Note: the PDK is modified. The flow below ran on IHP SG13G2 with a modified .lib file, in which the cells' delays, pin capacitances and power were randomly rescaled. The results are therefore not those of the original IHP SG13G2. The other PDK files (.lef, .gds, wire RC) are unchanged.

**src/rtl/fp_sched_pkg.sv**
```systemverilog
// Shared types for the FP adder scheduler: rounding-mode encodings, response record, word width.
package fp_sched_pkg;

  localparam int FP_W     = 32;
  localparam int ID_MAX_W = 3;

  typedef enum logic [2:0] {
    RM_RNE = 3'b000,
    RM_RTZ = 3'b001,
    RM_RDN = 3'b010,
    RM_RUP = 3'b011,
    RM_RMM = 3'b100
  } rnd_mode_e;

  // id is sized for the largest supported requester count and narrowed at the output
  typedef struct packed {
    logic [ID_MAX_W-1:0] id;
    logic [FP_W-1:0]     result;
    logic                overflow;
    logic                underflow;
  } fp_rsp_t;

endpackage

```
**src/rtl/fp_add_scheduler_rr_arbiter.sv**
```systemverilog
// Round-robin arbiter: grants the first requester at or after the pointer, pointer moves past the winner.
module rr_arbiter
  import fp_sched_pkg::*;
#(
  parameter int NUM_REQ = 4,
  parameter int ID_W    = $clog2(NUM_REQ)
) (
  input  logic               clk,
  input  logic               rst,
  input  logic [NUM_REQ-1:0] req,
  input  logic               en,
  output logic [NUM_REQ-1:0] gnt,
  output logic [ID_W-1:0]    gnt_id,
  output logic               gnt_any
);

  logic [ID_W-1:0] ptr_q, ptr_d;
  logic [ID_W-1:0] idx;
  int              s;

  always_comb begin
    gnt     = '0;
    gnt_id  = '0;
    gnt_any = 1'b0;
    idx     = '0;
    s       = 0;
    for (int k = 0; k < NUM_REQ; k++) begin
      s = int'(ptr_q) + k;
      if (s >= NUM_REQ) s = s - NUM_REQ;
      idx = ID_W'(s);
      if (en && !gnt_any && req[idx]) begin
        gnt[idx] = 1'b1;
        gnt_id   = idx;
        gnt_any  = 1'b1;
      end
    end
  end

  always_comb begin
    ptr_d = ptr_q;
    if (gnt_any) begin
      if (gnt_id == ID_W'(NUM_REQ - 1)) ptr_d = '0;
      else                              ptr_d = gnt_id + ID_W'(1);
    end
  end

  always_ff @(posedge clk) begin
    if (rst) ptr_q <= '0;
    else     ptr_q <= ptr_d;
  end

endmodule

```
**src/rtl/fp_add_scheduler.sv**
```systemverilog
// Shares one FP adder among NUM_REQ requesters with credit-based issue and an in-order response FIFO.
// Optional per-requester grant counters are built when FP_SCHED_PERF_EN is defined.
module fp_add_scheduler
  import fp_sched_pkg::*;
#(
  parameter int NUM_REQ   = 4,
  parameter int LAT       = 2,
  parameter int RSP_DEPTH = 4,
  parameter int ID_W      = $clog2(NUM_REQ)
) (
  input  logic                    clk,
  input  logic                    rst,
  input  logic [NUM_REQ-1:0]      req_valid,
  output logic [NUM_REQ-1:0]      req_ready,
  input  logic [NUM_REQ*FP_W-1:0] req_fp_a,
  input  logic [NUM_REQ*FP_W-1:0] req_fp_b,
  input  logic [NUM_REQ*3-1:0]    req_r_mode,
  output logic                    add_valid,
  output logic [FP_W-1:0]         add_fp_a,
  output logic [FP_W-1:0]         add_fp_b,
  output logic [2:0]              add_r_mode,
  input  logic [FP_W-1:0]         add_fp_result,
  input  logic                    add_overflow,
  input  logic                    add_underflow,
  output logic                    rsp_valid,
  input  logic                    rsp_ready,
  output logic [ID_W-1:0]         rsp_id,
  output logic [FP_W-1:0]         rsp_result,
  output logic                    rsp_overflow,
  output logic                    rsp_underflow,
  output logic [NUM_REQ*16-1:0]   perf_grant_cnt
);

  localparam int CNT_W = $clog2(RSP_DEPTH) + 1;
  localparam int PTR_W = $clog2(RSP_DEPTH);

  logic [NUM_REQ-1:0] gnt;
  logic [ID_W-1:0]    gnt_id;
  logic               gnt_any;
  logic               can_issue, push, pop;
  logic [CNT_W-1:0]   out_q, out_d;

  // A credit is held from grant until the response leaves the FIFO, so a push can never find it full
  assign pop       = rsp_valid & rsp_ready;
  assign can_issue = (out_q < CNT_W'(RSP_DEPTH)) || ((out_q == CNT_W'(RSP_DEPTH)) && pop);

  rr_arbiter #(.NUM_REQ(NUM_REQ), .ID_W(ID_W)) u_arb (
    .clk     (clk),
    .rst     (rst),
    .req     (req_valid),
    .en      (can_issue & ~rst),
    .gnt     (gnt),
    .gnt_id  (gnt_id),
    .gnt_any (gnt_any)
  );

  assign req_ready = gnt;

  logic [FP_W-1:0] sel_a, sel_b;
  rnd_mode_e       sel_r;

  always_comb begin
    sel_a = '0;
    sel_b = '0;
    sel_r = RM_RNE;
    for (int i = 0; i < NUM_REQ; i++) begin
      if (gnt[i]) begin
        sel_a = req_fp_a[i*FP_W +: FP_W];
        sel_b = req_fp_b[i*FP_W +: FP_W];
        sel_r = rnd_mode_e'(req_r_mode[i*3 +: 3]);
      end
    end
  end

  // Issue register: operands to the adder
  logic            add_valid_q;
  logic [ID_W-1:0] iss_id_q;
  logic [FP_W-1:0] add_fp_a_q, add_fp_b_q;
  rnd_mode_e       add_r_mode_q;

  always_ff @(posedge clk) begin
    if (rst) begin
      add_valid_q  <= 1'b0;
      iss_id_q     <= '0;
      add_fp_a_q   <= '0;
      add_fp_b_q   <= '0;
      add_r_mode_q <= RM_RNE;
    end else begin
      add_valid_q <= gnt_any;
      if (gnt_any) begin
        iss_id_q     <= gnt_id;
        add_fp_a_q   <= sel_a;
        add_fp_b_q   <= sel_b;
        add_r_mode_q <= sel_r;
      end
    end
  end

  assign add_valid  = add_valid_q;
  assign add_fp_a   = add_fp_a_q;
  assign add_fp_b   = add_fp_b_q;
  assign add_r_mode = add_r_mode_q;

  // Tag pipeline: stage LAT lines up with add_fp_result
  logic [LAT:1]    tag_vld_q;
  logic [ID_W-1:0] tag_id_q [1:LAT];

  always_ff @(posedge clk) begin
    if (rst) begin
      tag_vld_q <= '0;
    end else begin
      tag_vld_q[1] <= add_valid_q;
      for (int k = 2; k <= LAT; k++) tag_vld_q[k] <= tag_vld_q[k-1];
    end
  end

  always_ff @(posedge clk) begin
    tag_id_q[1] <= iss_id_q;
    for (int k = 2; k <= LAT; k++) tag_id_q[k] <= tag_id_q[k-1];
  end

  // Response FIFO
  fp_rsp_t          mem_q [RSP_DEPTH];
  fp_rsp_t          push_rsp, head;
  logic [PTR_W-1:0] wr_ptr_q, rd_ptr_q;
  logic [CNT_W-1:0] fifo_cnt_q, fifo_cnt_d;

  assign push = tag_vld_q[LAT];

  always_comb begin
    push_rsp           = '0;
    push_rsp.id        = ID_MAX_W'(tag_id_q[LAT]);
    push_rsp.result    = add_fp_result;
    push_rsp.overflow  = add_overflow;
    push_rsp.underflow = add_underflow;
  end

  always_ff @(posedge clk) begin
    if (push) mem_q[wr_ptr_q] <= push_rsp;
  end

  always_comb begin
    fifo_cnt_d = fifo_cnt_q;
    if (push && !pop)      fifo_cnt_d = fifo_cnt_q + CNT_W'(1);
    else if (!push && pop) fifo_cnt_d = fifo_cnt_q - CNT_W'(1);
    out_d = out_q;
    if (gnt_any && !pop)      out_d = out_q + CNT_W'(1);
    else if (!gnt_any && pop) out_d = out_q - CNT_W'(1);
  end

  always_ff @(posedge clk) begin
    if (rst) begin
      wr_ptr_q   <= '0;
      rd_ptr_q   <= '0;
      fifo_cnt_q <= '0;
      out_q      <= '0;
    end else begin
      if (push) wr_ptr_q <= wr_ptr_q + PTR_W'(1);
      if (pop)  rd_ptr_q <= rd_ptr_q + PTR_W'(1);
      fifo_cnt_q <= fifo_cnt_d;
      out_q      <= out_d;
    end
  end

  assign head          = mem_q[rd_ptr_q];
  assign rsp_valid     = (fifo_cnt_q != '0);
  assign rsp_id        = rsp_valid ? head.id[ID_W-1:0] : '0;
  assign rsp_result    = rsp_valid ? head.result       : '0;
  assign rsp_overflow  = rsp_valid & head.overflow;
  assign rsp_underflow = rsp_valid & head.underflow;

  logic unused_id_hi;
  assign unused_id_hi = ^head.id;

`ifdef FP_SCHED_PERF_EN
  function automatic logic [15:0] sat_inc16(input logic [15:0] v);
    return (v == 16'hFFFF) ? v : v + 16'd1;
  endfunction

  logic [15:0] perf_q [NUM_REQ];

  always_ff @(posedge clk) begin
    if (rst) begin
      for (int i = 0; i < NUM_REQ; i++) perf_q[i] <= '0;
    end else begin
      for (int i = 0; i < NUM_REQ; i++)
        if (gnt[i]) perf_q[i] <= sat_inc16(perf_q[i]);
    end
  end

  always_comb begin
    perf_grant_cnt = '0;
    for (int i = 0; i < NUM_REQ; i++) perf_grant_cnt[i*16 +: 16] = perf_q[i];
  end
`else
  assign perf_grant_cnt = '0;
`endif

endmodule

```
**config.mk**
```make
export PLATFORM = ihp-sg13g2
export DESIGN_NAME = fp_add_scheduler
export DESIGN_NICKNAME = d
export VERILOG_FILES = /design/src/rtl/fp_sched_pkg.sv /design/src/rtl/fp_add_scheduler_rr_arbiter.sv /design/src/rtl/fp_add_scheduler.sv
export SDC_FILE = /design/constraint.sdc
export NUM_CORES = 1
export LEC_CHECK = 0
export ABC_AREA = 1
export BUFFER_PORTS_ARGS = -buffer_cell sg13g2_buf_1
export CORE_UTILIZATION = 57
export DETAILED_ROUTE_END_ITERATION = 16
export LIB_FILES = /design/modified/sg13g2_stdcell_typ_1p20V_25C.lib
export PLACE_DENSITY = 0.89
export SETUP_SLACK_MARGIN = 0.1
export SYNTH_ARGS = -nofsm -noshare
export SYNTH_HDL_FRONTEND = slang
export SYNTH_SLANG_ARGS = --single-unit
```
**constraint.sdc**
```tcl
create_clock -name clk -period 2.5 [get_ports clk]
set_input_delay 0.375 -clock clk [delete_from_list [all_inputs] [get_ports clk]]
set_output_delay 0.375 -clock clk [all_outputs]
set_load 0.01 [all_outputs]
```
**ihp-sg13g2_excerpts/config.mk**
```make
# Excerpt of ihp-sg13g2/config.mk
# A value set with ?= is a default, which the design's own settings replace.
export DONT_USE_CELLS += \
sg13g2_lgcp_1 \
sg13g2_sighold \
sg13g2_slgcp_1 \
sg13g2_dfrbp_2
export MIN_ROUTING_LAYER    ?= Metal2
export MAX_ROUTING_LAYER    ?= Metal5
```
**ihp-sg13g2_excerpts/tech.lef**
```lef
# Excerpt of ihp-sg13g2/lef/sg13g2_tech.lef
LAYER Metal2
  TYPE ROUTING ;
  DIRECTION VERTICAL ;
  PITCH 0.48 ;
  WIDTH 0.20 ;
END Metal2
LAYER Metal3
  TYPE ROUTING ;
  DIRECTION HORIZONTAL ;
  PITCH 0.42 ;
  WIDTH 0.20 ;
END Metal3
LAYER Metal4
  TYPE ROUTING ;
  DIRECTION VERTICAL ;
  PITCH 0.48 ;
  WIDTH 0.20 ;
END Metal4
LAYER Metal5
  TYPE ROUTING ;
  DIRECTION HORIZONTAL ;
  PITCH 0.42 ;
  WIDTH 0.20 ;
END Metal5
# Excerpt of ihp-sg13g2/lef/sg13g2_stdcell.lef
SITE CoreSite
  CLASS CORE ;
  SIZE 0.48 BY 3.78 ;
END CoreSite
```
**ihp-sg13g2_excerpts/setRC.tcl**
```tcl
# Excerpt of ihp-sg13g2/setRC.tcl
# Resistance in kohm and capacitance in pF, per um of wire. Final timing uses extracted values instead.
set_layer_rc -layer Metal2 -resistance 2.53519E-03 -capacitance 1.69121E-04
set_layer_rc -layer Metal3 -resistance 1.54329E-03 -capacitance 1.82832E-04
set_layer_rc -layer Metal4 -resistance 6.31424E-04 -capacitance 1.66454E-04
set_layer_rc -layer Metal5 -resistance 6.84051E-04 -capacitance 8.57431E-05
set_wire_rc -signal -resistance 2.07259E-03 -capacitance 1.73072E-04
set_wire_rc -clock -resistance 2.48603E-03 -capacitance 1.44812E-04
```
**ihp-sg13g2_excerpts/modified/cells.lib**
```liberty
/* Modified .lib (not the original IHP SG13G2 values) */
/* Excerpt of the modified library that the flow read. Cells: for some kinds of gate, the type with
   the most instances after synthesis of the first run. Some cells of the worst setup path after
   layout of the first run are included. Some of that path's arcs have their delay table, with only
   the index points near the path's slews and loads. Further tables are examples, with their first
   few index points only. Other cells, attributes and tables are omitted. */
/* /design/modified/sg13g2_stdcell_typ_1p20V_25C.lib (modified) */
library (sg13g2_stdcell_typ_1p20V_25C) {
  delay_model : table_lookup;
  capacitive_load_unit (1,pf);
  leakage_power_unit : "1pW";
  time_unit : "1ns";
  voltage_unit : "1V";
  nom_voltage : 1.2;
  power_lut_template (POWER_7x7ds1) {
    variable_1 : input_transition_time;
    variable_2 : total_output_net_capacitance;
  }
  lu_table_template (TIMING_DELAY_7x7ds1) {
    variable_1 : input_net_transition;
    variable_2 : total_output_net_capacitance;
  }
  power_lut_template (passive_POWER_7x1ds1) {
    variable_1 : input_transition_time;
  }
  cell (sg13g2_a21oi_1) {
    area : 9.072;
    cell_leakage_power : 211.782;
    pin (Y) {
      direction : "output";
      function : "!((A1*A2)+B1)";
      max_capacitance : 0.3;
      timing () {
        related_pin : "A1";
        timing_sense : negative_unate;
        timing_type : combinational;
        cell_rise (TIMING_DELAY_7x7ds1) {
          index_1 ("0.0186, 0.0966, 0.174");
          index_2 ("0.001, 0.0234, 0.039");
          values ( \
            "0.0243933, 0.0929256, 0.139743", \
            "0.0377769, 0.109804, 0.156842", \
            "0.045103, 0.123995, 0.171631" \
          );
        }
      }
      internal_power () {
        related_pin : "B1";
        rise_power (POWER_7x7ds1) {
          index_1 ("0.0186, 0.0966, 0.174");
          index_2 ("0.001, 0.0234, 0.039");
          values ( \
            "0.00242526, 0.00290915, 0.00286451", \
            "0.00236097, 0.00264001, 0.00269195", \
            "0.00252751, 0.00255723, 0.00262158" \
          );
        }
      }
    }
    pin (A1) {
      direction : "input";
      capacitance : 0.00262211;
    }
    pin (A2) {
      direction : "input";
      capacitance : 0.00265306;
    }
    pin (B1) {
      direction : "input";
      capacitance : 0.00250411;
    }
  }
  cell (sg13g2_and3_1) {
    area : 12.7008;
    cell_leakage_power : 136.396;
    pin (X) {
      direction : "output";
      function : "(A*B*C)";
      max_capacitance : 0.3;
      timing () {
        related_pin : "A";
        timing_sense : positive_unate;
        timing_type : combinational;
        cell_rise (TIMING_DELAY_7x7ds1) {
          index_1 ("0.0186, 0.0966, 0.174");
          index_2 ("0.001, 0.0234, 0.039");
          values ( \
            "0.0710213, 0.130751, 0.165482", \
            "0.096143, 0.156276, 0.191235", \
            "0.114431, 0.175777, 0.210752" \
          );
        }
      }
    }
    pin (A) {
      direction : "input";
      capacitance : 0.00218072;
    }
    pin (B) {
      direction : "input";
      capacitance : 0.00216239;
    }
    pin (C) {
      direction : "input";
      capacitance : 0.00216933;
    }
  }
  cell (sg13g2_buf_1) {
    area : 7.2576;
    cell_leakage_power : 127.968;
    pin (X) {
      direction : "output";
      function : "A";
      max_capacitance : 0.3;
      timing () {
        related_pin : "A";
        timing_sense : positive_unate;
        timing_type : combinational;
        cell_rise (TIMING_DELAY_7x7ds1) {
          index_1 ("0.0186, 0.0966, 0.174");
          index_2 ("0.001, 0.0234, 0.039, 0.0648");
          values ( \
            "0.0422458, 0.0980178, 0.135057, 0.196196", \
            "0.0705282, 0.126844, 0.163944, 0.224986", \
            "0.0882198, 0.145162, 0.182192, 0.243337" \
          );
        }
      }
    }
    pin (A) {
      direction : "input";
      capacitance : 0.00187861;
    }
  }
  cell (sg13g2_dfrbpq_1) {
    area : 48.9888;
    cell_leakage_power : 755.564;
    pin (Q) {
      direction : "output";
      function : "IQ";
      max_capacitance : 0.3;
      timing () {
        related_pin : "CLK";
        timing_sense : non_unate;
        timing_type : rising_edge;
        cell_rise (TIMING_DELAY_7x7ds1) {
          index_1 ("0.0186, 0.0966");
          index_2 ("0.001, 0.0234");
          values ( \
            "0.0844085, 0.11964", \
            "0.104697, 0.140239" \
          );
        }
      }
    }
    pin (CLK) {
      direction : "input";
      capacitance : 0.0025758;
      internal_power () {
        rise_power (passive_POWER_7x1ds1) {
          index_1 ("0.0186, 0.0966, 0.174");
          values ( \
            "0.0131457, 0.012686, 0.0127174" \
          );
        }
      }
    }
    pin (D) {
      direction : "input";
      capacitance : 0.00132025;
    }
    pin (RESET_B) {
      direction : "input";
      capacitance : 0.00473059;
    }
    ff (IQ,IQN) {
      clear : "RESET_B'";
      clocked_on : "CLK";
      next_state : "D";
    }
  }
  cell (sg13g2_inv_1) {
    area : 5.4432;
    cell_leakage_power : 69.3035;
    pin (Y) {
      direction : "output";
      function : "!(A)";
      max_capacitance : 0.3;
      timing () {
        related_pin : "A";
        timing_sense : negative_unate;
        timing_type : combinational;
        cell_fall (TIMING_DELAY_7x7ds1) {
          index_1 ("0.0186, 0.0966, 0.174");
          index_2 ("0.001, 0.0234");
          values ( \
            "0.0186908, 0.0678193", \
            "0.0373031, 0.110779", \
            "0.0473824, 0.142781" \
          );
        }
      }
    }
    pin (A) {
      direction : "input";
      capacitance : 0.00209324;
    }
  }
  cell (sg13g2_nand2_1) {
    area : 7.2576;
    cell_leakage_power : 74.746;
    pin (Y) {
      direction : "output";
      function : "!(A*B)";
      max_capacitance : 0.3;
      internal_power () {
        related_pin : "B";
        rise_power (POWER_7x7ds1) {
          index_1 ("0.0186, 0.0966, 0.174");
          index_2 ("0.001, 0.0234");
          values ( \
            "0.00184142, 0.0019807", \
            "0.00169741, 0.0018522", \
            "0.00180724, 0.00179398" \
          );
        }
      }
    }
    pin (A) {
      direction : "input";
      capacitance : 0.00288593;
    }
    pin (B) {
      direction : "input";
      capacitance : 0.00297812;
    }
  }
  cell (sg13g2_nand2_2) {
    area : 10.8864;
    pin (Y) {
      direction : "output";
      function : "!(A*B)";
      max_capacitance : 0.6;
      timing () {
        related_pin : "A";
        timing_sense : negative_unate;
        timing_type : combinational;
        cell_fall (TIMING_DELAY_7x7ds1) {
          index_1 ("0.0186, 0.0966");
          index_2 ("0.001, 0.0468, 0.078");
          values ( \
            "0.0152675, 0.0706679, 0.107242", \
            "0.0267653, 0.0934368, 0.130455" \
          );
        }
      }
    }
    pin (A) {
      direction : "input";
      capacitance : 0.00559162;
    }
    pin (B) {
      direction : "input";
      capacitance : 0.00571313;
    }
  }
  cell (sg13g2_nor2_1) {
    area : 7.2576;
    cell_leakage_power : 75.4604;
    pin (Y) {
      direction : "output";
      function : "!(A+B)";
      max_capacitance : 0.3;
    }
    pin (A) {
      direction : "input";
      capacitance : 0.00206766;
    }
    pin (B) {
      direction : "input";
      capacitance : 0.00198496;
    }
  }
  cell (sg13g2_nor2_2) {
    area : 10.8864;
    pin (Y) {
      direction : "output";
      function : "!(A+B)";
      max_capacitance : 0.3;
      timing () {
        related_pin : "B";
        timing_sense : negative_unate;
        timing_type : combinational;
        cell_rise (TIMING_DELAY_7x7ds1) {
          index_1 ("0.0186, 0.0966");
          index_2 ("0.001, 0.0234, 0.039");
          values ( \
            "0.0177047, 0.0566108, 0.0826357", \
            "0.0294034, 0.0759479, 0.102557" \
          );
        }
      }
    }
    pin (A) {
      direction : "input";
      capacitance : 0.00394626;
    }
    pin (B) {
      direction : "input";
      capacitance : 0.00381094;
    }
  }
  cell (sg13g2_o21ai_1) {
    area : 9.072;
    cell_leakage_power : 208.956;
    pin (Y) {
      direction : "output";
      function : "!((A1+A2)*B1)";
      max_capacitance : 0.3;
      timing () {
        related_pin : "A1";
        timing_sense : negative_unate;
        timing_type : combinational;
        cell_rise (TIMING_DELAY_7x7ds1) {
          index_1 ("0.0186, 0.0966, 0.174");
          index_2 ("0.001, 0.0234");
          values ( \
            "0.0528048, 0.176665", \
            "0.0753252, 0.202265", \
            "0.0899684, 0.224174" \
          );
        }
      }
    }
    pin (A1) {
      direction : "input";
      capacitance : 0.00242752;
    }
    pin (A2) {
      direction : "input";
      capacitance : 0.00240523;
    }
    pin (B1) {
      direction : "input";
      capacitance : 0.00231093;
    }
  }
  cell (sg13g2_tiehi) {
    area : 7.2576;
    cell_leakage_power : 81.2925;
    pin (L_HI) {
      direction : "output";
      function : "1";
    }
  }
  cell (sg13g2_xnor2_1) {
    area : 14.5152;
    cell_leakage_power : 251.249;
    pin (Y) {
      direction : "output";
      function : "!(A^B)";
      max_capacitance : 0.3;
      timing () {
        related_pin : "B";
        timing_sense : non_unate;
        timing_type : combinational;
        cell_rise (TIMING_DELAY_7x7ds1) {
          index_1 ("0.0186, 0.0966, 0.174, 0.3294");
          index_2 ("0.001, 0.0234");
          values ( \
            "0.0263984, 0.100918", \
            "0.0422459, 0.121085", \
            "0.0521848, 0.140278", \
            "0.0656365, 0.173879" \
          );
        }
      }
    }
    pin (A) {
      direction : "input";
      capacitance : 0.00371038;
    }
    pin (B) {
      direction : "input";
      capacitance : 0.00335828;
    }
  }
}
```
The following results are with the modified .lib, not the original.
==> The excerpt's cells in the synthesized netlist of the first run <==
{ "synth_cell_usage": {"columns": ["cell", "n", "total_area_um2"], "rows": [
  ["a21oi_1", 325, 2948.4],
  ["dfrbpq_1", 234, 11463.4],
  ["nand2_1", 221, 1603.9],
  ["o21ai_1", 144, 1306.4],
  ["nor2_1", 138, 1001.5],
  ["buf_1", 130, 943.5],
  ["inv_1", 112, 609.6],
  ["nand2_2", 33, 359.3],
  ["xnor2_1", 2, 29.0],
  ["nor2_2", 2, 21.8],
  ["and3_1", 1, 12.7],
  ["tiehi", 1, 7.3],
  ["other types (19)", 350, 3826.5],
  ["all cells", 1693, 24133.3]
]} }

==> Cell delays on the worst setup path of the routed design of the first run <==
With extracted wires. A load is pins plus wire; the timer also models wire resistance, so a delay can differ from the table's value at that load.
{ "layout_launch": {"path_kind": "register -> output", "launch_clock_arrival_ns": 0.2223} }
{ "layout_arcs": {"columns": ["cell", "pins", "edge_in_out", "wire_delay_in_ns", "input_transition_ns", "fanout", "load_pF", "cell_delay_ns"], "rows": [
  ["dfrbpq_1", "CLK->Q", "rise->rise", 0.0000, 0.0197, 5, 0.0176, 0.1106],
  ["buf_1", "A->X", "rise->rise", 0.0002, 0.0429, 8, 0.0327, 0.1289],
  ["xnor2_1", "B->Y", "rise->rise", 0.0002, 0.1181, 4, 0.0196, 0.1126],
  ["inv_1", "A->Y", "rise->fall", 0.0002, 0.1080, 2, 0.0065, 0.0577],
  ["o21ai_1", "A1->Y", "fall->rise", 0.0000, 0.0389, 2, 0.0155, 0.1393],
  ["nand2b_2", "B->Y", "rise->fall", 0.0003, 0.1434, 3, 0.0102, 0.0456],
  ["nor2_2", "B->Y", "fall->rise", 0.0001, 0.0335, 5, 0.0260, 0.0644],
  ["nand2_2", "A->Y", "rise->fall", 0.0006, 0.0695, 7, 0.0320, 0.0648],
  ["nand2_2", "B->Y", "fall->rise", 0.0007, 0.0610, 6, 0.0405, 0.0564],
  ["buf_1", "A->X", "rise->rise", 0.0004, 0.0545, 5, 0.0296, 0.1257],
  ["buf_1", "A->X", "rise->rise", 0.0004, 0.1074, 1, 0.0135, 0.1044]
]} }
{ "layout_path_end": {"arrival_ns": 1.2361, "t_required_ns": 2.1250, "setup_slack_ns": 0.8889} }

The following results are with the modified .lib, not the original.
==> results of run 1 <==
[worst max-delay path by stage]
stage                                     start                   endpoint  slack (ns)
detailed placement                          rst  add_fp_b[10]$_SDFFE_PP0P_        0.85
CTS                 u_arb.ptr_q[0]$_SDFFE_PP0P_               req_ready[1]        0.87
floorplan                                   rst               req_ready[0]        1.22
finish              u_arb.ptr_q[0]$_SDFFE_PP0P_               req_ready[1]        0.89
global placement                            rst   add_fp_b[2]$_SDFFE_PP0P_        0.98
global route        u_arb.ptr_q[0]$_SDFFE_PP0P_               req_ready[1]        0.75
[worst register-to-register path: stages, from the launching register on]
cell and delay, ns:
dfrbpq_1 0.11, buf_1 0.13, xnor2_1 0.11, inv_1 0.06, o21ai_1 0.14, nand2b_2 0.05, nor2_2 0.06, nand2_1 0.04
nand2_2 0.03, buf_1 0.13, buf_1 0.15, buf_1 0.14, buf_1 0.13, nand2_1 0.05, nand2_1 0.02, nor2b_1 0.02
a21oi_1 0.03
[state kept, by name, summed over array words and instances (netlist names), 3 cells and up, named ones only]
signal / flops
add_fp_a: 32
add_fp_b: 32
add_r_mode: 3
fifo_cnt_q: 3
mem_q: 144
out_q: 3
tag_id_q: 4
[metal layers]
layer / global-route usage / share of wire
Metal2: 0.336 / 0.51
Metal3: 0.203 / 0.43
Metal4: 0.00814 / 0.057
Metal5: 0 / 0.0014
[final cells by class]
cell class | count | area share
clock buffers | 41 | 0.0549
clock inverters | 1 | 0.000599
inverters | 119 | 0.0219
multi-input cells | 1154 | 0.334
flip-flops and latches | 234 | 0.378
tie cells | 298 | 0.0714
repair buffers | 582 | 0.139
[placed cells by master, fill, tap and decap left out, drive strengths merged]
cell,n
buf,623
a21oi,357
nand2,254
dfrbpq,234
tiehi,234
o21ai,144
nor2,140
inv,120
nor2b,99
nand2b,75
tielo,64
nand3,43
nor3,32
xnor2,2
xor2,2
a221oi,2
nand4,1
and3,1
nand3b,1
a22oi,1
[logic make-up after synthesis]
group / Yosys count / share of synthesized area
simple gates: 646 / 0.219
flops: 234 / 0.475
other cells: 2 / 0.000601
compound gates: 504 / 0.197
buf+inv: 303 / 0.106
xor+xnor: 4 / 0.00241
[power by group through the flow]
| stage | Sequential (mW) | Combinational [mW] | Clock (mW) |
|---|---|---|---|
| 3_5_place_dp | 8.06 | 4.53 | 0 |
| 6_report | 8.03 | 4.63 | 3.37 |
| 4_1_cts | 8.03 | 4.58 | 3.39 |
| 3_3_place_gp | 8.02 | 4.35 | 0 |
| 2_1_floorplan | 8.01 | 3.36 | 0 |
| 5_1_grt | 8.10 | 5.16 | 3.53 |
==> results.json, run 1 <==
{
  "antenna_found_initial": 0,
  "htree_levels": 3,
  "final-max-slew-violation-count": 0,
  "tritoncts": "built",
  "nets": 2737,
  "grt_pass1_wl_um": 91300,
  "rsz0062_at_grt": "no",
  "power_frac_seq": 0.501,
  "drive_gt1_frac": 0.0490,
  "required_ns": 2.12,
  "ys.flop_type": "dfrbpq_1",
  "clk_pin_slew_worst_paths_ns": 0.02,
  "io_pins": 482,
  "powerDensity_mw_per_mm2": 529,
  "timing.setup.tns_ns": 0,
  "post-place-ws_ns": 0.849,
  "overflow": 0,
  "cts_buffer_depth": 3,
  "timing.hold.ws_ns": 0.101,
  "die_h_um": 241,
  "gp_congestion": 0.655,
  "synth_largest_area_cell": "dfrbpq_1",
  "combPwrFrac": 0.289,
  "stdcell_count": 2429,
  "synthCells": 1693,
  "initial_core_util": 0.576,
  "cts_resized": 0,
  "p_switching_mw": 4.22,
  "critPathLaunchType": "register",
  "syn_area_mm2": 0.0241,
  "outcome": "complete, no violations",
  "drcViolationCount": 0,
  "path_class": "reg2out",
  "rr_endpoint": "add_fp_b[10]$_SDFFE_PP0P_",
  "port_buffers": 417,
  "tightest_slew_ns": 0.215,
  "path_cells": "buf_1, xnor2_1, inv_1, o21ai_1, nand2b_2, nor2_2, nand2_2, nand2_2, buf_1, buf_1",
  "taps": 0,
  "num_antenna_cells": 0,
  "worst_path_largest_cell_delay_ns": 0.14,
  "min_path_cells": 0,
  "synth.most_common_cell": "a21oi_1",
  "finalCritPeriodShare": 0.644,
  "relSlewSlack": 0.914,
  "final-setup-viol-count": 0,
  "rows": 54,
  "drtIter0Drc": 990,
  "final_hold_viol_count": 0,
  "postCtsSetupBuffers": 0,
  "path_max_fanout": 8,
  "reg2reg_depth": 16,
  "min_from": "tag_id_q[1][1]$_DFF_P_",
  "vias": 13400,
  "dp_hpwl_um": 50100,
  "swShare": 0.263,
  "cts.root.buffer_cell": "buf_8",
  "holdBufCountCts": 0,
  "ys_seq_area_frac": 0.475,
  "r2r_start": "u_arb.ptr_q[0]$_SDFFE_PP0P_",
  "ff2ff_setup_slack_ns": 1.03,
  "worst_path_most_repeated_cell": "buf_1",
  "syn_area_per_cell_um2": 14.3,
  "fin_util": 0.723,
  "area_growth_pct": 25.6,
  "worstPathArrival_ns": 1.24,
  "regArea_mm2": 0.0115,
  "crit_family": "buffers and inverters",
  "end_kind": "output port",
  "cts_buffers": 39,
  "fill_cells": 1933,
  "cts_sinks": 234,
  "hold_path_end": "tag_id_q[2][1]$_DFF_P_",
  "fin_area_mm2": 0.0303,
  "p_total_mw": 16.0,
  "drv_fanout": 0,
  "wl_um": 60000,
  "placed_cells": 2387,
  "netlist_top_cells_count": "a21oi_1 (325), dfrbpq_1 (234), nand2_1 (221), o21ai_1 (144), nor2_1 (138)",
  "clock-skew-final_ns": 0.00745,
  "hold_path_class": "reg2reg",
  "core_mm2": 0.0419,
  "slowest_stage": "o21ai_1",
  "ys.warnings.count": 1,
  "wl_metal3_um": 25700,
  "ys_ff_latch": 234,
  "vdd_drop_max_mv": 14.2,
  "wl_metal2_um": 30800,
  "clock.fmax_ghz": 0.621,
  "metal4_wirelength_um": 3400,
  "power.internal_mw": 11.8,
  "synth.area.top_cells": "dfrbpq_1 (48%), a21oi_1 (12%), nand2_1 (6.6%)",
  "setup_ws_ns": 0.889,
  "grt_start_max_net_pins": 9,
  "cp.depth": 10,
  "firstDrtPassIters": 4,
  "crit_buf_inv": 4,
  "routedWlPerCell_um": 24.7,
  "grt_pass1_vias": 13400,
  "die_x_um": 241,
  "period_minus_slack_ns": 1.61,
  "viasPerCell": 5.52,
  "clock_latency_ns": 0.23,
  "cap_violations": 0,
  "clkPwrFrac": 0.210,
  "synth_top_area_frac": 0.475,
  "place_area_mm2": 0.0286,
  "multi_input_area_mm2": 0.0101,
  "ys_types": 31,
  "p_leak_nw": 1260,
  "die-area_mm2": 0.0580,
  "postRouteAntennaNets": 0,
  "grt_use_total": 0.133
}
(Power assumes the default switching activity.)
==> inputs of run 2 (changes only) <==
--- a/config.mk
+++ b/config.mk
@@ -7,10 +7,10 @@
 export LEC_CHECK = 0
 export ABC_AREA = 1
 export BUFFER_PORTS_ARGS = -buffer_cell sg13g2_buf_1
-export CORE_UTILIZATION = 57
+export CORE_UTILIZATION = 53
 export DETAILED_ROUTE_END_ITERATION = 16
 export LIB_FILES = /design/modified/sg13g2_stdcell_typ_1p20V_25C.lib
-export PLACE_DENSITY = 0.89
+export PLACE_DENSITY = 0.83
 export SETUP_SLACK_MARGIN = 0.1
 export SYNTH_ARGS = -nofsm -noshare
 export SYNTH_HDL_FRONTEND = slang
==> constraint.sdc (replaced) <==
create_clock -name clk -period 1.5 [get_ports clk]
set_input_delay 0.225 -clock clk [delete_from_list [all_inputs] [get_ports clk]]
set_output_delay 0.225 -clock clk [all_outputs]
set_load 0.01 [all_outputs]
The following results are with the modified .lib, not the original.
==> results.json, run 2 (same netlist as run 1, synthesis figures left out) <==
{
  "multi_input_area_mm2": 0.0101,
  "regArea_mm2": 0.0115,
  "rsz0062_at_grt": "no",
  "drtIter0Drc": 865,
  "rr_endpoint": "add_fp_b[0]$_SDFFE_PP0P_",
  "combPwrFrac": 0.292,
  "drive_gt1_frac": 0.0553,
  "wl_um": 59700,
  "grt_use_total": 0.125,
  "r2r_start": "u_arb.ptr_q[0]$_SDFFE_PP0P_",
  "worstPathArrival_ns": 1.07,
  "vdd_drop_max_mv": 29.3,
  "swShare": 0.261,
  "clk_pin_slew_worst_paths_ns": 0.02,
  "fin_area_mm2": 0.0305,
  "postRouteAntennaNets": 0,
  "stdcell_count": 2442,
  "cts_buffers": 39,
  "viasPerCell": 5.37,
  "clock-skew-final_ns": 0.00553,
  "grt_pass1_vias": 13000,
  "firstDrtPassIters": 4,
  "finalCritPeriodShare": 0.864,
  "taps": 0,
  "reg2reg_depth": 18,
  "initial_core_util": 0.535,
  "grt_pass1_wl_um": 90200,
  "htree_levels": 3,
  "tritoncts": "built",
  "powerDensity_mw_per_mm2": 880,
  "holdBufCountCts": 0,
  "clkPwrFrac": 0.208,
  "critPathLaunchType": "register",
  "hold_path_class": "reg2reg",
  "die_h_um": 248,
  "num_antenna_cells": 0,
  "crit_start": "u_arb.ptr_q[0]$_SDFFE_PP0P_",
  "clock.fmax_ghz": 0.772,
  "end_kind": "output port",
  "largest_reg_flops": 144,
  "cap_violations": 0,
  "cts_buffer_depth": 3,
  "place_area_mm2": 0.0287,
  "cts.root.buffer_cell": "buf_8",
  "die_x_um": 248,
  "routedWlPerCell_um": 24.5,
  "final_hold_viol_count": 0,
  "post-place-ws_ns": 0.212,
  "clock_latency_ns": 0.23,
  "wl_metal3_um": 26100,
  "outcome": "complete, no violations",
  "antenna_found_initial": 0,
  "gp_congestion": 0.666,
  "final-setup-viol-count": 0,
  "io_pins": 482,
  "relSlewSlack": 0.921,
  "required_ns": 1.27,
  "wl_metal2_um": 30200,
  "vias": 13100,
  "overflow": 0,
  "power.internal_mw": 19.8,
  "layout_commonest_cell": "buf_1",
  "final_cell_mix": "buf_1 (580), a21oi_1 (325), tiehi (234)",
  "nets": 2750,
  "path_class": "reg2out",
  "area_growth_pct": 26.2,
  "setup_ws_ns": 0.205,
  "die-area_mm2": 0.0617,
  "timing.setup.tns_ns": 0,
  "dp_hpwl_um": 50300,
  "metal4_wirelength_um": 3350,
  "port_buffers": 417,
  "placed_cells": 2397,
  "ff2ff_setup_slack_ns": 0.30,
  "cp-endpoint": "req_ready[1]",
  "power_frac_seq": 0.499,
  "top_register": "mem_q",
  "rows": 56,
  "p_leak_nw": 1500,
  "fill_cells": 2233,
  "path_max_fanout": 7,
  "drv_fanout": 0,
  "drcViolationCount": 0,
  "cts_sinks": 234,
  "grt_start_max_net_pins": 9,
  "period_minus_slack_ns": 1.30,
  "core_mm2": 0.0451,
  "tightest_slew_ns": 0.198,
  "final-max-slew-violation-count": 0,
  "p_switching_mw": 7.00
}
-- run 2: cell types whose count changed in the layout (fill, tap and decap cells not counted), sizes merged --
cell | previous run | this run
buf | 623 | 636
-- run 2: power by group through the flow --
stage	Combinational, mW	Clock (mW)	Sequential (mW)
floorplan	5.60	0	13.3
global placement	7.41	0	13.4
detailed placement	7.66	0	13.4
CTS	7.72	5.65	13.4
global route	8.78	5.88	13.5
finish	7.84	5.59	13.4
-- run 2: critical path: stages (launching register included) --
cell,delay [ns]
dfrbpq_2,0.12
buf_8,0.07
nor2_1,0.04
a21oi_1,0.02
nand2_1,0.03
nand2_1,0.04
inv_2,0.05
nand3_1,0.08
nand2b_2,0.08
nor2_2,0.06
nand2_2,0.05
nand2_2,0.06
buf_8,0.07
buf_1,0.07
-- run 2: per-layer routing --
| metal | global-route usage | part of all wire |
|---|---|---|
| Metal5 | 0.000450 | 0.0012 |
| Metal4 | 0.00831 | 0.056 |
| Metal2 | 0.306 | 0.51 |
| Metal3 | 0.195 | 0.44 |
-- run 2: final cells by class --
type,count,area share
timing repair buffer,595,0.144
multi-input combinational,1154,0.332
clock inverter,1,0.000596
inverter,119,0.0218
sequential,234,0.376
tie,298,0.0710
clock buffer,41,0.0546
-- run 2: worst min path at each step --
stage / startpoint / end / slack, ns / depth (start not counted)
2_1_floorplan: tag_id_q[1][0]$_DFF_P_ / tag_id_q[2][0]$_DFF_P_ / 0.1 / 0
3_3_place_gp: tag_id_q[1][1]$_DFF_P_ / tag_id_q[2][1]$_DFF_P_ / 0.1 / 0
3_5_place_dp: tag_id_q[1][0]$_DFF_P_ / tag_id_q[2][0]$_DFF_P_ / 0.10 / 0
4_1_cts: add_fp_result[10] / mem_q[2][12]$_DFFE_PP_ / 0.08 / 3
5_1_grt: add_fp_result[10] / mem_q[2][12]$_DFFE_PP_ / 0.08 / 3
6_report: tag_id_q[1][0]$_DFF_P_ / tag_id_q[2][0]$_DFF_P_ / 0.10 / 0
-- run 2: repair_timing --
action | 4_1_cts | 5_1_grt
setup buffers | 0 | 3
endpoints found under the setup margin | 1 | 3
resized for setup | 2 | 5
pin swaps | 0 | 2
-- run 2: per-stage QoR --
step	util	power, mW	hold WS (ns)
after floorplan	-	18.9	0.0977
after CTS	0.674	26.7	0.0846
after global placement	0.637	20.8	0.0980
after global routing	0.675	28.2	0.0812
final	0.675	26.8	0.102
after detailed placement	0.637	21.1	0.101
==> inputs of run 3 (changes only) <==
--- a/config.mk
+++ b/config.mk
@@ -14,4 +14,5 @@
 export SETUP_SLACK_MARGIN = 0.1
 export SYNTH_ARGS = -nofsm -noshare
 export SYNTH_HDL_FRONTEND = slang
+export SYNTH_HIERARCHICAL = 1
 export SYNTH_SLANG_ARGS = --single-unit
The following results are with the modified .lib, not the original.
==> results.json, run 3 <==
{
  "gr-usage-metal4": 0.00481,
  "hold_path_end": "tag_id_q[2][1]$_DFF_P_",
  "viasPerCell": 5.60,
  "min_path_cells": 0,
  "routedWlPerCell_um": 25.6,
  "required_ns": 1.27,
  "ys_ff_latch": 234,
  "grt.metal2_usage": 0.299,
  "antenna_found_initial": 0,
  "metal4_wirelength_um": 3040,
  "die-area_mm2": 0.0632,
  "p_leak_nw": 1530,
  "cap_violations": 0,
  "htree_levels": 3,
  "grt_pass1_wl_um": 94300,
  "firstDrtPassIters": 5,
  "final_cell_mix": "buf_1 (601), a21oi_1 (361), tiehi (234)",
  "num_antenna_cells": 0,
  "die_h_um": 251,
  "clock-skew-final_ns": 0.0101,
  "final-max-slew-violation-count": 0,
  "reg2reg_depth": 16,
  "io_pins": 482,
  "synth_top_area_frac": 0.462,
  "ys.flop_type": "dfrbpq_1",
  "synth_comb_area_leader": "compound AO/OA/AOI/OAI gates",
  "rows": 56,
  "grt_pass1_vias": 13900,
  "drive_gt1_frac": 0.0618,
  "clk_pin_slew_worst_paths_ns": 0.02,
  "cts_buffer_depth": 3,
  "r2r_start": "u_arb/ptr_q[0]$_SDFFE_PP0P_",
  "path_max_fanout": 8,
  "top_register": "mem_q",
  "ys.warnings.count": 4,
  "synth.area.top_cells": "dfrbpq_1 (46%), a21oi_1 (13%), o21ai_1 (5.2%)",
  "tritoncts": "built",
  "path_class": "reg2out",
  "synth_compound_area_frac": 0.234,
  "clock.fmax_ghz": 0.770,
  "ys_types": 32,
  "nets": 2784,
  "finalCritPeriodShare": 0.866,
  "powerDensity_mw_per_mm2": 906,
  "vdd_drop_max_mv": 17.4,
  "ys_seq_area_frac": 0.462,
  "gp_congestion": 0.719,
  "final_hold_viol_count": 0,
  "layout_commonest_cell": "buf_1",
  "dp_hpwl_um": 52600,
  "cts.root.buffer_cell": "buf_8",
  "final-setup-viol-count": 0,
  "outcome": "complete, no violations",
  "tightest_slew_ns": 0.281,
  "grt_start_max_net_pins": 9,
  "post_synth_mux_area_share": 0,
  "synth.most_common_cell": "a21oi_1",
  "synth_largest_area_cell": "dfrbpq_1",
  "holdBufCountCts": 0,
  "relSlewSlack": 0.888,
  "synth-xor-area-share": 0.00293,
  "critPathLaunchType": "register",
  "gr-usage-metal3": 0.212,
  "core_mm2": 0.0457,
  "min_from": "tag_id_q[1][1]$_DFF_P_",
  "p_total_mw": 28.0,
  "grt_use_total": 0.127,
  "rr_endpoint": "add_fp_a[14]$_SDFFE_PP0P_",
  "ff2ff_setup_slack_ns": 0.29,
  "postRouteAntennaNets": 0,
  "syn_area_per_cell_um2": 14.5,
  "period_minus_slack_ns": 1.30,
  "cts_sinks": 234,
  "synthCells": 1716,
  "cts_buffers": 39,
  "drv_fanout": 0,
  "rsz0062_at_grt": "no",
  "die_x_um": 251,
  "initial_core_util": 0.542,
  "wl_metal2_um": 30800,
  "postCtsSetupBuffers": 0,
  "netlist_top_cells_count": "a21oi_1 (362), dfrbpq_1 (234), nand2_1 (171), inv_1 (160), nor2_1 (144)",
  "clock_latency_ns": 0.23,
  "drtIter0Drc": 987,
  "taps": 0,
  "wl_um": 63400,
  "area_growth_pct": 24.4,
  "end_kind": "output port",
  "worstPathArrival_ns": 1.07,
  "wl_metal3_um": 29400,
  "synthSimpleGateAreaFrac": 0.166,
  "timing.setup.tns_ns": 0,
  "overflow": 0,
  "busiest_layer": "Metal2",
  "vias": 13900,
  "timing.hold.ws_ns": 0.0938,
  "hold_path_class": "reg2reg",
  "port_buffers": 417,
  "syn_area_mm2": 0.0248,
  "drcViolationCount": 0,
  "largest_reg_flops": 144
}
==> run 3: cell types whose count changed after synthesis, moves of 30 or more <==
cell | previous run | this run
nor2b_1 | 98 | 6
a22oi_1 | 1 | 68
nand2_1 | 221 | 171
inv_1 | 112 | 160
a21oi_1 | 325 | 362
buf_1 | 130 | 100
==> run 3: cell families (layout without fill, tap and decap cells) <==
kind of cell,count (synthesis),count (layout)
xor gates and xnor gates,5,5
other,3,298
DFF,234,234
and+or+nand+nor,503,503
buffers and inverters,365,830
AOI/OAI and AO/OA,606,606
==> run 3: worst max path at each step <==
stage | from | end | slack [ns] | depth (start not counted)
2_1_floorplan | rst | add_fp_a[0]$_SDFFE_PP0P_ | 0.30 | 20
3_3_place_gp | rsp_ready | add_fp_b[31]$_SDFFE_PP0P_ | 0.17 | 21
3_5_place_dp | rsp_ready | add_r_mode[2]$_SDFFE_PP0P_ | 0.09 | 21
4_1_cts | fifo_cnt_q[2]$_SDFFE_PP0P_ | req_ready[1] | 0.10 | 16
5_1_grt | fifo_cnt_q[0]$_SDFFE_PP0P_ | req_ready[1] | 0.09 | 16
6_report | out_q[0]$_SDFFE_PP0P_ | req_ready[1] | 0.20 | 14
==> run 3: power by group <==
group	switching, mW	internal (mW)
clock network	1.72	3.91
logic	5.59	3.55
registers	0.535	12.7
==> run 3: stage by stage <==
stage / cells / setup slack, ns / utilization / cell area, µm²
floorplan: 2011 / 0.299 / - / 26900
global placement: 2434 / 0.165 / 0.637 / 29100
detailed placement: 2434 / 0.0858 / 0.637 / 29100
CTS: 2476 / 0.102 / 0.674 / 30800
global route: 2476 / 0.0937 / 0.675 / 30900
finish: 2476 / 0.202 / 0.675 / 30900
==> run 3: critical path, cell delays in order, from the launching register on <==
cell,delay (ns)
dfrbpq_1,0.10
nor2_1,0.08
a21oi_1,0.05
nor2_2,0.05
nand2_1,0.06
a21oi_2,0.07
nor2_1,0.04
nor2_2,0.04
nand2b_1,0.04
nand2_1,0.02
nor2_2,0.03
inv_1,0.06
buf_8,0.08
buf_2,0.07
buf_2,0.07
==> run 3: metal layers <==
| layer | vias up | part of all wire |
|---|---|---|
| Metal2 | 6291 | 0.49 |
| Metal1 | 7016 | - |
| Metal5 | - | 0.0014 |
| Metal4 | 13 | 0.048 |
| Metal3 | 534 | 0.46 |
==> run 3: repair_timing <==
| item | in CTS | in global routing |
|---|---|---|
| endpoints found under the setup margin | 2 | 3 |
| gates resized for setup | 3 | 13 |
| endpoints found under the hold margin | 0 | 0 |
==> run 3: layout make-up <==
class | count | area [µm²]
Inverter | 167 | 954
Sequential cell | 234 | 11500
Tie cell | 298 | 2160
Timing Repair Buffer | 621 | 4590
Fill cell | 2268 | 14900
Multi-Input combinational cell | 1114 | 10000
Clock inverter | 1 | 18.1
Clock buffer | 41 | 1660
